<file path="config.mk">
export PLATFORM = ihp-sg13g2
export DESIGN_NAME = id_stage
export DESIGN_NICKNAME = d
export VERILOG_FILES = /design/src/rtl/rv_pkg.sv /design/src/rtl/inst_decoder.sv /design/src/rtl/id_stage.sv
export SDC_FILE = /design/constraint.sdc
export NUM_CORES = 1
export LEC_CHECK = 0
export BUFFER_PORTS_ARGS = -buffer_cell sg13g2_buf_4
export CAP_MARGIN = 25
export CORE_ASPECT_RATIO = 0.7
export CORE_MARGIN = 30
export CORE_UTILIZATION = 47
export CTS_BUF_LIST = sg13g2_buf_16
export CTS_CLUSTER_DIAMETER = 120
export CTS_CLUSTER_SIZE = 8
export DETAILED_ROUTE_END_ITERATION = 12
export HOLD_SLACK_MARGIN = 0.1
export PLACE_DENSITY = 0.86
export SLEW_MARGIN = 20
export SYNTH_ARGS = -nofsm -noshare
export SYNTH_HDL_FRONTEND = slang
export SYNTH_SLANG_ARGS = --single-unit
</file>
<file path="constraint.sdc">
create_clock -name clk_i -period 2.5 [get_ports clk_i]
set_input_delay 0.5 -clock clk_i [delete_from_list [all_inputs] [get_ports clk_i]]
set_output_delay 0.5 -clock clk_i [all_outputs]
set_load 0.01 [all_outputs]
</file>
<file path="src/rtl/rv_pkg.sv">
// rv_pkg: RV32I opcode constants, immediate-format bit indices and the decoded-field bundle.
package rv_pkg;
    localparam logic [6:0] OPC_LOAD     = 7'b0000011;
    localparam logic [6:0] OPC_MISC_MEM = 7'b0001111;
    localparam logic [6:0] OPC_OP_IMM   = 7'b0010011;
    localparam logic [6:0] OPC_AUIPC    = 7'b0010111;
    localparam logic [6:0] OPC_STORE    = 7'b0100011;
    localparam logic [6:0] OPC_OP       = 7'b0110011;
    localparam logic [6:0] OPC_LUI      = 7'b0110111;
    localparam logic [6:0] OPC_BRANCH   = 7'b1100011;
    localparam logic [6:0] OPC_JALR     = 7'b1100111;
    localparam logic [6:0] OPC_JAL      = 7'b1101111;
    localparam logic [6:0] OPC_SYSTEM   = 7'b1110011;

    // Bit positions inside the one-hot immediate-format code shared with imm_gen.
    localparam int IMM_I = 4;
    localparam int IMM_S = 3;
    localparam int IMM_B = 2;
    localparam int IMM_J = 1;
    localparam int IMM_U = 0;

    typedef struct packed {
        logic [4:0] typ;
        logic       illegal;
        logic [4:0] rs1;
        logic [4:0] rs2;
        logic [4:0] rd;
        logic [2:0] funct3;
        logic [6:0] funct7;
        logic [6:0] opcode;
    } id_fields_t;
endpackage

</file>
<file path="src/rtl/inst_decoder.sv">
// inst_decoder: combinational opcode classification into a one-hot immediate format plus field slicing.
//   inst_i     instruction word
//   type_o     one-hot format {I,S,B,J,U}, zero for R-type or illegal
//   illegal_o  opcode outside the RV32I base set
//   rs1_o, rs2_o, rd_o, funct3_o, funct7_o, opcode_o  raw instruction fields
module inst_decoder
    import rv_pkg::*;
#(
    parameter int XLEN = 32
) (
    input  logic [XLEN-1:0] inst_i,
    output logic [4:0]      type_o,
    output logic            illegal_o,
    output logic [4:0]      rs1_o,
    output logic [4:0]      rs2_o,
    output logic [4:0]      rd_o,
    output logic [2:0]      funct3_o,
    output logic [6:0]      funct7_o,
    output logic [6:0]      opcode_o
);
    assign opcode_o = inst_i[6:0];
    assign rd_o     = inst_i[11:7];
    assign funct3_o = inst_i[14:12];
    assign rs1_o    = inst_i[19:15];
    assign rs2_o    = inst_i[24:20];
    assign funct7_o = inst_i[31:25];

    // Full 7-bit compare also rejects compressed encodings (inst[1:0] != 2'b11).
    always_comb begin
        type_o    = '0;
        illegal_o = 1'b0;
        case (inst_i[6:0])
            OPC_LOAD, OPC_MISC_MEM, OPC_OP_IMM, OPC_JALR, OPC_SYSTEM: type_o[IMM_I] = 1'b1;
            OPC_STORE:            type_o[IMM_S] = 1'b1;
            OPC_BRANCH:           type_o[IMM_B] = 1'b1;
            OPC_JAL:              type_o[IMM_J] = 1'b1;
            OPC_LUI, OPC_AUIPC:   type_o[IMM_U] = 1'b1;
            OPC_OP:               illegal_o = 1'b0;
            default:              illegal_o = 1'b1;
        endcase
    end
endmodule

</file>
<file path="src/rtl/id_stage.sv">
// id_stage: IF/ID pipeline register with valid/ready handshake, flush and registered decode.
//   clk_i, rst_i        clock, asynchronous active-high reset
//   valid_i/ready_o     upstream handshake carrying inst_i, pc_i
//   flush_i             drop held and incoming instruction
//   valid_o/ready_i     downstream handshake
//   inst_o, pc_o        registered instruction and PC
//   type_o, illegal_o   registered format code and illegal flag
//   rs1_o, rs2_o, rd_o, funct3_o, funct7_o, opcode_o  registered fields
module id_stage
    import rv_pkg::*;
#(
    parameter int XLEN = 32
) (
    input  logic            clk_i,
    input  logic            rst_i,
    input  logic            valid_i,
    output logic            ready_o,
    input  logic [XLEN-1:0] inst_i,
    input  logic [XLEN-1:0] pc_i,
    input  logic            flush_i,
    output logic            valid_o,
    input  logic            ready_i,
    output logic [XLEN-1:0] inst_o,
    output logic [XLEN-1:0] pc_o,
    output logic [4:0]      type_o,
    output logic [4:0]      rs1_o,
    output logic [4:0]      rs2_o,
    output logic [4:0]      rd_o,
    output logic [2:0]      funct3_o,
    output logic [6:0]      funct7_o,
    output logic [6:0]      opcode_o,
    output logic            illegal_o
);
    id_fields_t      dec, fields_q;
    logic [XLEN-1:0] inst_q, pc_q;
    logic            valid_q, valid_d, load;

    inst_decoder #(.XLEN(XLEN)) u_dec (
        .inst_i   (inst_i),
        .type_o   (dec.typ),
        .illegal_o(dec.illegal),
        .rs1_o    (dec.rs1),
        .rs2_o    (dec.rs2),
        .rd_o     (dec.rd),
        .funct3_o (dec.funct3),
        .funct7_o (dec.funct7),
        .opcode_o (dec.opcode)
    );

    // A full stage still accepts when downstream drains in the same cycle.
    assign ready_o = ~valid_q | ready_i;
    assign load    = valid_i & ready_o & ~flush_i;
    assign valid_d = flush_i ? 1'b0 : load ? 1'b1 : ready_i ? 1'b0 : valid_q;

    // Data registers only move on a real load, so a stall keeps outputs bit-stable.
    always_ff @(posedge clk_i or posedge rst_i) begin
        if (rst_i) begin
            valid_q  <= 1'b0;
            inst_q   <= '0;
            pc_q     <= '0;
            fields_q <= '0;
        end else begin
            valid_q <= valid_d;
            if (load) begin
                inst_q   <= inst_i;
                pc_q     <= pc_i;
                fields_q <= dec;
            end
        end
    end

    assign valid_o   = valid_q;
    assign inst_o    = inst_q;
    assign pc_o      = pc_q;
    assign type_o    = fields_q.typ;
    assign illegal_o = fields_q.illegal;
    assign rs1_o     = fields_q.rs1;
    assign rs2_o     = fields_q.rs2;
    assign rd_o      = fields_q.rd;
    assign funct3_o  = fields_q.funct3;
    assign funct7_o  = fields_q.funct7;
    assign opcode_o  = fields_q.opcode;
endmodule

</file>
==> results.py, run 1 <==
metrics = {
    "timing": {
        "final_critical_path_share_of_the_clock_period": 0.572,
        "fin_tns_setup_ns": 0,
        "final-hold-violation-count": 0,
        "grt_setup_unrepaired": "no",
        "finalWorstPathRequiredPeriod_ns": 1.43,
        "final-max-slew-violation-count": 0,
        "clock-skew-final_ns": 0.00402,
        "tightestPinTransition_ns": 0.231,
        "fanout_violations": 1,
        "setup_violations": 0,
        "max-slew-margin-rel": 0.908,
        "post-route-worst-setup-slack_ns": 1.07,
        "max_freq_ghz": 0.699,
    },
    "job": {
        "cap_violations": 0,
    },
    "synth": {
        "syn-num-nets": 284,
        "synth-warning-count": 1,
        "synth_sequential_area_ratio": 0.625,
        "syn-instance-count": 215,
        "syn_area_per_cell_sq_um": 25.9,
        "synth.cell_area_sq_mm": 0.00557,
        "yosys_register_bits": 71,
        "synth_cell_type_count": 26,
        "synthFlopType": "sg13g2_dfrbpq_1",
    },
    "floorplanning": {
        "row_count": 24,
        "die_span_in_y_microns": 151,
        "floorplan.tapcells": 0,
        "design.die.area_sq_mm": 0.0287,
        "floorplan.io_pins": 173,
        "fp.coreArea_sq_mm": 0.0118,
        "die_w_microns": 190,
        "initial_utilization": 0.473,
    },
    "critical_path": {
        "startpoint": "valid_i",
        "timing.critical_path.cells": "buf_4 > nor2b_2 > and2_1 > buf_1 > buf_1 > mux2_1",
        "cp_slowest_cell": "sg13g2_buf_1",
        "maximum_net_fanout_on_the_critical_path": 8,
        "cp_delay_by_family_top": "buffers and inverters",
        "regToRegStartpoint": "valid_o",
        "regToRegSetupSlack_ns": 1.30,
        "worstSetupPathDepth": 6,
        "timing.critical_path.required_ns": 2.59,
        "slowest_delay_ns": 0.25,
        "critical_path_class": "in2reg",
        "cp.buffers_inverters": 3,
        "crit_arrival_ns": 1.52,
        "critical_path.endpoint": "pc_o[13]",
        "crit-reg2reg-capture": "pc_o[13]",
        "critical_path.most_common_cell": "sg13g2_buf_1",
        "setup.worst_path.end_class": "register",
        "worstSetupStartpointType": "input pin",
        "timing.reg2reg.worst_path_depth": 5,
    },
    "placed_design": {
        "place.detailed.hpwl_microns": 12300,
        "finalWeightedCongestion": 0.609,
        "placed_area_sq_mm": 0.00771,
        "buffer_ports.inserted": 172,
        "preCtsSetupSlack_ns": 0.855,
    },
    "global_routing": {
        "global_route.usage.total": 0.0687,
        "maximum_number_of_pins_on_one_net_before_global_route_repair": 17,
        "grt_ovf": 0,
        "first_global_vias": 2399,
        "antenna_found_initial": 0,
        "global_route_wire_length_before_repair_microns": 20200,
    },
    "detailed_routing": {
        "wl_metal3_microns": 6950,
        "routed-wl-metal4_microns": 23,
        "drt_wl_total_microns": 14500,
        "dr_total_vias": 2132,
        "route.antenna.remaining_nets": 0,
        "drt-metal2-wl_microns": 7540,
        "drc": 0,
        "wl_per_cell_microns": 36.4,
        "vias_per_cell": 5.34,
        "firstDrtPassIters": 4,
        "detail_route.iter0.violations": 90,
    },
    "clocking": {
        "clkTransAtPathRegs_ns": 0.02,
        "htree_num_levels": 4,
        "clk-insertion-delay-late_ns": 0.21,
        "postCtsSetupBuffers": 0,
        "clock_tree.root_cell": "sg13g2_buf_16",
        "postCtsHoldBufs": 0,
        "cts_sinks": 71,
        "postCtsResizedCells": 0,
        "cts_tree": "built",
        "num_cts_buffers": 17,
        "clock_tree.buffer_depth": 2,
    },
    "cells_and_area": {
        "num_antenna_cells": 0,
        "drive_gt1_frac": 0.491,
        "final_core_utilization": 0.726,
        "area_growth_pct": 53.3,
        "post_route_standard_cell_area_excluding_fillers_sq_mm": 0.00853,
        "final_net_count": 461,
    },
    "status": {
        "result_of_the_run": "finished with violations",
        "violations": "max-fanout violations",
    },
    "hold_path": {
        "worst_hold_path_type": "reg2reg",
    },
    "power": {
        "power_density_mw_per_mm2": 446,
        "vdd_drop_max_v": 0.00579,
        "p_leak_uw": 0.300,
    },
}
## synthesized netlist by cell type, types with 2 or more instances
library cell | instances | area [sq um]
sg13g2_buf_16 | 6 | 272
sg13g2_nand2b_1 | 2 | 18.1
sg13g2_nor2b_1 | 2 | 18.1
sg13g2_nor3_1 | 3 | 27.2
sg13g2_nor4_1 | 2 | 21.8
sg13g2_inv_1 | 5 | 27.2
sg13g2_nor2_1 | 2 | 14.5
sg13g2_o21ai_1 | 4 | 36.3
sg13g2_mux2_1 | 62 | 1120
sg13g2_a21o_1 | 3 | 38.1
sg13g2_buf_1 | 32 | 232
sg13g2_nand2_1 | 4 | 29.0
sg13g2_mux2_2 | 3 | 59.9
sg13g2_a21oi_1 | 2 | 18.1
sg13g2_dfrbpq_1 | 71 | 3480
sg13g2_and2_1 | 2 | 18.1
## metrics by stage
step	std cells	hold WS [ns]	total power, uW
after floorplan	215	0.288	2060
after global placement	373	0.276	2440
after detailed placement	373	0.283	2450
after CTS	399	0.291	3840
after global routing	399	0.313	3920
final	399	0.289	3810
## flip-flops by register name, indices dropped and copies added, names as in the netlist, 2 cells and up
register  cells
funct7_o      7
opcode_o      6
type_o        5
inst_o        5
pc_o         32
rs2_o         4
rd_o          4
funct3_o      2
rs1_o         4
## area by class of cell
cell class / instances / area (sq um)
sequential: 71 / 3480
fill: 468 / 3220
timing repair buffer: 198 / 2690
multi-input combinational: 99 / 1520
clock buffer: 17 / 771
clock inverter: 9 / 49.0
inverter: 5 / 27.2
## cell usage in the layout (no fill, tap or decap), drive strengths merged
master    n
buf     215
dfrbpq   71
mux2     65
inv      14
nand2     4
o21ai     4
a21o      3
nor3      3
nor2b     3
nand2b    3
and2      2
nor4      2
nor2      2
a21oi     2
nand3b    1
nand4     1
nand3     1
a221oi    1
or2       1
a22oi     1
## logic make-up (layout without fill, tap and decap cells)
| family | count (synthesis) | after routing | share of synthesized area |
|---|---|---|---|
| muxes | 65 | 65 | 0.213 |
| and+or+nand+nor | 23 | 23 | 0.0388 |
| DFF | 71 | 71 | 0.625 |
| buffers and inverters | 45 | 229 | 0.102 |
| AOI/OAI and AO/OA | 11 | 11 | 0.0212 |
## how the worst min path moves through the flow
stage	startpoint	depth (start not counted)	to	slack [ns]
3_5_place_dp	type_o[4]	2	type_o[4]	0.28
4_1_cts	type_o[4]	2	type_o[4]	0.29
2_1_floorplan	type_o[4]	2	type_o[4]	0.29
3_3_place_gp	type_o[4]	2	type_o[4]	0.28
6_report	type_o[4]	2	type_o[4]	0.29
5_1_grt	type_o[4]	2	type_o[4]	0.31
## per-layer routing
metal   vias to the layer above  global-route usage  share of wire
Metal5                        -                   0              0
Metal2                      989               0.165           0.52
Metal3                       10               0.116           0.48
Metal1                     1133                   -              -
Metal4                        0                   0         0.0016
## tightest hold or removal path: stages, from the launching register on
cell and delay (ns):
sg13g2_dfrbpq_1 0.18, sg13g2_nand2_1 0.04, sg13g2_o21ai_1 0.04
## power breakdown
group | total (uW) | switching (uW) | internal, uW
Clock | 1380 | 390 | 990
Combinational | 608 | 215 | 393
Sequential | 1820 | 81.9 | 1740
(Power assumes the default switching activity.)
==> run 2, diff against run 1 <==
Settings changed: ABC_AREA set to 1, CORE_UTILIZATION 47 to 42, PLACE_DENSITY 0.86 to 0.81.
Clock period 2.5 ns to 1.2 ns, I/O delays scaled along.
==> run 2 against run 1 <==
The flow still finishes with violations (max-fanout violations). Die area grew 7.6%. Non-clock buffer count grew 2. First-iteration DRC count fell by 24%. Wire length shrank 0.90%. Sequential power rose by 110%. Sequential share of layout area fell by 0.60 points. Highest routed layer unchanged.
==> results.py, run 2 <==
metrics = {
    "status": {
        "result_of_the_run": "finished with violations",
        "violations": "max-fanout violations",
    },
    "floorplanning": {
        "design.die.area_sq_mm": 0.0309,
        "floorplan.io_pins": 173,
        "row_count": 25,
        "initial_utilization": 0.429,
        "floorplan.tapcells": 0,
        "fp.coreArea_sq_mm": 0.0130,
        "die_span_in_y_microns": 156,
        "die_w_microns": 198,
    },
    "power": {
        "pwr-share-comb": 0.161,
        "clkPwrFrac": 0.360,
        "report.power.total_uw": 7970,
        "internal_power_uw": 6530,
        "p_seq_frac": 0.478,
        "power.switching_fraction": 0.180,
        "reported_net_switching_power_uw": 1430,
        "p_leak_uw": 0.369,
        "vdd_drop_max_v": 0.00755,
        "power_density_mw_per_mm2": 920,
    },
    "timing": {
        "fanout_violations": 1,
        "max_freq_ghz": 1.03,
        "fin_tns_setup_ns": 0,
        "post-route-worst-setup-slack_ns": 0.233,
        "tightestPinTransition_ns": 0.236,
        "final-hold-violation-count": 0,
        "grt_setup_unrepaired": "no",
        "setup_violations": 0,
        "finalWorstPathRequiredPeriod_ns": 0.967,
        "final-max-slew-violation-count": 0,
        "final_critical_path_share_of_the_clock_period": 0.806,
        "clock-skew-final_ns": 0.00298,
        "max-slew-margin-rel": 0.906,
    },
    "cells_and_area": {
        "register_area_sq_mm": 0.00348,
        "multi_input_area_sq_mm": 0.00152,
        "largest_register_ffs": 32,
        "final_net_count": 480,
        "area_growth_pct": 55.5,
        "layout_commonest_cell": "sg13g2_buf_4",
        "n_fill_cell": 573,
        "final_cell_mix": "sg13g2_buf_4 (173), sg13g2_dfrbpq_1 (71), sg13g2_mux2_1 (60)",
        "num_antenna_cells": 0,
        "drive_gt1_frac": 0.495,
    },
    "hold_path": {
        "hold_end": "valid_o",
        "hold_path.startpoint": "flush_i",
        "worst_hold_path_type": "in2reg",
        "worst_hold_path.num_cells": 2,
    },
    "global_routing": {
        "antenna_found_initial": 0,
        "global_route_wire_length_before_repair_microns": 21000,
        "grt_ovf": 0,
        "maximum_number_of_pins_on_one_net_before_global_route_repair": 17,
        "first_global_vias": 2598,
        "global_route.usage.total": 0.0642,
    },
    "placed_design": {
        "buffer_ports.inserted": 172,
        "preCtsSetupSlack_ns": 0.0699,
        "place.detailed.hpwl_microns": 12400,
        "finalWeightedCongestion": 0.609,
    },
    "detailed_routing": {
        "firstDrtPassIters": 4,
        "dr_total_vias": 2184,
        "routed-wl-metal4_microns": 32,
        "wl_metal3_microns": 6940,
        "drt-metal2-wl_microns": 7410,
        "route.antenna.remaining_nets": 0,
        "drt_wl_total_microns": 14400,
        "detail_route.iter0.violations": 68,
        "vias_per_cell": 5.22,
        "drc": 0,
        "wl_per_cell_microns": 34.4,
    },
    "critical_path": {
        "maximum_net_fanout_on_the_critical_path": 8,
        "crit-reg2reg-capture": "inst_o[19]",
        "timing.critical_path.required_ns": 1.29,
        "regToRegSetupSlack_ns": 0.23,
        "worstSetupStartpointType": "register",
        "setup.worst_path.end_class": "register",
        "regToRegStartpoint": "valid_o",
        "timing.reg2reg.worst_path_depth": 4,
        "crit_arrival_ns": 1.06,
        "critical_path_class": "reg2reg",
    },
    "clocking": {
        "clkTransAtPathRegs_ns": 0.02,
        "postCtsResizedCells": 0,
        "num_cts_buffers": 17,
        "cts_tree": "built",
        "cts_sinks": 71,
        "postCtsSetupBuffers": 0,
        "postCtsHoldBufs": 0,
        "clk-insertion-delay-late_ns": 0.21,
        "clock_tree.root_cell": "sg13g2_buf_16",
        "clock_tree.buffer_depth": 2,
        "htree_num_levels": 4,
    },
    "synth": {
        "yosys_register_bits": 71,
        "synth_sequential_area_ratio": 0.624,
        "synth.largest_area_cell": "sg13g2_dfrbpq_1",
        "yosys-top-cells-area": "sg13g2_dfrbpq_1 (62%), sg13g2_mux2_1 (20%), sg13g2_buf_1 (4.2%)",
        "syn-instance-count": 232,
        "syn-num-nets": 301,
        "synthMostInstantiatedCell": "sg13g2_dfrbpq_1",
        "synth.cell_area_sq_mm": 0.00557,
        "synth_cell_type_count": 20,
        "synth.cells.most_frequent": "sg13g2_dfrbpq_1 (71), sg13g2_mux2_1 (60), sg13g2_buf_1 (32)",
        "syn_area_per_cell_sq_um": 24.0,
        "synth-warning-count": 1,
        "synthFlopType": "sg13g2_dfrbpq_1",
        "netlist.area_leader.share": 0.624,
    },
    "job": {
        "cap_violations": 0,
    },
}
run 2: critical path: stages, from the launching register on:
cell	delay, ns
sg13g2_dfrbpq_1	0.20
sg13g2_nand2b_2	0.09
sg13g2_nand2_2	0.10
sg13g2_buf_1	0.24
sg13g2_mux2_1	0.21
run 2: logic make-up after synthesis:
kind of cell           share of synthesized area
DFF                                        0.624
buffers and inverters                      0.103
muxes                                      0.195
and+or+nand+nor                           0.0599
AOI/OAI and AO/OA                         0.0169
run 2: layout make-up:
class / count / area share
Sequential cell: 71 / 0.402
Timing Repair Buffer: 200 / 0.322
Multi-Input combinational cell: 111 / 0.175
Clock buffer: 17 / 0.0890
Inverter: 10 / 0.00649
Clock inverter: 9 / 0.00566
run 2: worst max path at each step:
stage | to | startpoint | cells after the start
floorplan | funct3_o[0] | rst_i | 1
finish | inst_o[19] | valid_o | 4
detailed placement | inst_o[19] | ready_i | 5
global placement | pc_o[20] | ready_i | 5
global route | pc_o[8] | valid_o | 4
CTS | pc_o[21] | valid_o | 4
run 2: layer usage:
layer	up-vias	share of wire	global-route usage
Metal1	1169	-	-
Metal2	1007	0.52	0.148
Metal3	8	0.48	0.113
Metal4	0	0.0022	0
Metal5	-	0	0
run 2: power by group through the flow:
stage                     clock network (uW)  registers [uW]  logic, uW
after floorplan                            0            3850        439
final                                   2870            3810       1290
after detailed placement                   0            3830       1320
after global placement                     0            3830       1300
after CTS                               2900            3820       1330
after global routing                    2990            3850       1390
run 2: through the flow:
stage	instance area [sq um]	util	cells	hold WS, ns
CTS	8660	0.668	418	0.152
floorplan	5570	-	232	0.292
global placement	7840	0.604	392	0.280
finish	8660	0.668	418	0.166
global route	8660	0.668	418	0.158
detailed placement	7840	0.604	392	0.283
==> run 3, diff against run 2 <==
Settings changed: CORE_UTILIZATION 42 to 47, PLACE_DENSITY 0.81 to 0.86.
Clock period 1.2 ns to 0.9 ns, I/O delays scaled along.
==> run 3 against run 2 <==
The flow still finishes with violations (max-fanout violations). Sequential share of layout area decreased by 0.72 points. Power increased by 34%. First-iteration DRC count increased by 63%. Cell count increased by 2.4%. Clock power increased by 33%. Critical path depth increased by 1. Largest cell class unchanged.
==> results.py, run 3 (synthesis results as in run 2) <==
metrics = {
    "status": {
        "result_of_the_run": "finished with violations",
        "violations": "max-fanout violations",
    },
    "placed_design": {
        "placedCellCount": 400,
        "place.detailed.hpwl_microns": 12700,
        "placed_area_sq_mm": 0.00796,
        "buffer_ports.inserted": 172,
        "finalWeightedCongestion": 0.591,
    },
    "floorplanning": {
        "initial_utilization": 0.474,
        "floorplan.tapcells": 0,
        "die_span_in_y_microns": 151,
        "design.die.area_sq_mm": 0.0287,
        "die_w_microns": 190,
        "row_count": 24,
        "fp.coreArea_sq_mm": 0.0118,
        "floorplan.io_pins": 173,
    },
    "timing": {
        "clock-skew-final_ns": 0.00469,
        "finalWorstPathRequiredPeriod_ns": 0.895,
        "fanout_violations": 1,
        "final-hold-violation-count": 0,
        "max_freq_ghz": 1.12,
        "final_critical_path_share_of_the_clock_period": 0.994,
        "setup_violations": 0,
        "max-slew-margin-rel": 0.939,
        "final-max-slew-violation-count": 0,
        "grt_setup_unrepaired": "yes",
        "timing.hold.ws_ns": 0.161,
        "tightestPinTransition_ns": 0.153,
    },
    "clocking": {
        "htree_num_levels": 4,
        "cts_sinks": 71,
        "clock_tree.buffer_depth": 2,
        "clock_tree.root_cell": "sg13g2_buf_16",
        "clkTransAtPathRegs_ns": 0.02,
        "clk-insertion-delay-late_ns": 0.21,
        "num_cts_buffers": 17,
        "cts_tree": "built",
    },
    "critical_path": {
        "crit_arrival_ns": 0.98,
        "timing.reg2reg.worst_path_depth": 5,
        "startpoint": "valid_o",
        "crit-reg2reg-capture": "pc_o[5]",
        "timing.critical_path.required_ns": 0.99,
        "setup.worst_path.end_class": "register",
        "regToRegSetupSlack_ns": 0.005,
        "worstSetupStartpointType": "register",
        "regToRegStartpoint": "valid_o",
        "maximum_net_fanout_on_the_critical_path": 6,
        "critical_path_class": "reg2reg",
    },
    "cells_and_area": {
        "area_growth_pct": 58.3,
        "layout_commonest_cell": "sg13g2_buf_4",
        "post_route_standard_cell_area_excluding_fillers_sq_mm": 0.00882,
        "drive_gt1_frac": 0.493,
        "n_fill_cell": 444,
        "largest_register_ffs": 32,
        "final_net_count": 490,
        "num_antenna_cells": 0,
        "instances_no_fill": 428,
        "final_cell_mix": "sg13g2_buf_4 (177), sg13g2_dfrbpq_1 (71), sg13g2_mux2_1 (60)",
    },
    "power": {
        "report.power.total_uw": 10700,
        "vdd_drop_max_v": 0.0167,
        "power_density_mw_per_mm2": 1210,
        "p_leak_uw": 0.290,
    },
    "detailed_routing": {
        "vias_per_cell": 5.26,
        "wl_per_cell_microns": 34.8,
        "routed-wl-metal4_microns": 124,
        "route.antenna.remaining_nets": 0,
        "firstDrtPassIters": 4,
        "drc": 0,
        "dr_total_vias": 2250,
        "drt_wl_total_microns": 14900,
        "wl_metal3_microns": 6730,
        "drt-metal2-wl_microns": 8040,
        "detail_route.iter0.violations": 111,
    },
    "hold_path": {
        "worst_hold_path_type": "in2reg",
        "hold_end": "pc_o[23]",
        "hold_path.startpoint": "pc_i[23]",
        "worst_hold_path.num_cells": 2,
    },
    "global_routing": {
        "global_route_wire_length_before_repair_microns": 21400,
        "first_global_vias": 2614,
        "grt_ovf": 0,
        "maximum_number_of_pins_on_one_net_before_global_route_repair": 17,
        "global_route.usage.total": 0.0713,
        "antenna_found_initial": 0,
    },
    "job": {
        "cap_violations": 0,
    },
}
run 3: how the worst max path moves through the flow:
stage	cells after the start	endpoint	slack, ns
6_report	5	pc_o[5]	0.005
4_1_cts	6	inst_o[6]	0.01
2_1_floorplan	5	funct3_o[0]	0.07
3_3_place_gp	6	funct7_o[4]	-0.06
5_1_grt	7	illegal_o	-0.03
3_5_place_dp	7	inst_o[6]	-0.09
run 3: report_power, final:
| part | switching (uW) | total (uW) | internal [uW] |
|---|---|---|---|
| clock | 1080 | 3830 | 2750 |
| combinational | 633 | 1770 | 1130 |
| sequential | 231 | 5080 | 4850 |
| total | 1940 | 10700 | 8730 |
run 3: area by class of cell:
class	instances	area (sq um)	share of cell area
Clock buffer	17	771	0.0874
Timing Repair Buffer	210	2940	0.334
Clock inverter	9	49.0	0.00556
Multi-Input combinational cell	111	1520	0.172
Sequential cell	71	3480	0.394
Inverter	10	61.7	0.00700
run 3: what timing repair did:
action | CTS | global route
endpoints found under the setup margin | 0 | 27
setup buffers | 0 | 1
hold endpoints to repair | 1 | 0
hold buffers | 1 | 0
resized for setup | 0 | 3
run 3: stage by stage:
step | setup slack (ns) | TNS (ns) | utilization
3_3_place_gp | -0.0552 | -1.66 | 0.677
6_report | 0.00533 | 0 | 0.750
4_1_cts | 0.0105 | 0 | 0.748
2_1_floorplan | 0.0732 | 0 | -
5_1_grt | -0.0262 | -0.138 | 0.750
3_5_place_dp | -0.0889 | -3.08 | 0.677
run 3: critical path, cell delays in order, from the launching register on:
cell and delay [ns]:
sg13g2_dfrbpq_1 0.20, sg13g2_nand2b_2 0.07, sg13g2_nand2_2 0.10, sg13g2_buf_2 0.13
sg13g2_buf_4 0.12, sg13g2_mux2_1 0.16
run 3: metal layers:
layer   vias to the layer above  part of all wire  global-route usage
Metal5                        -           0.00040                   0
Metal4                        2            0.0083            0.000321
Metal3                       42              0.45               0.113
Metal1                     1189                 -                   -
Metal2                     1017              0.54               0.180
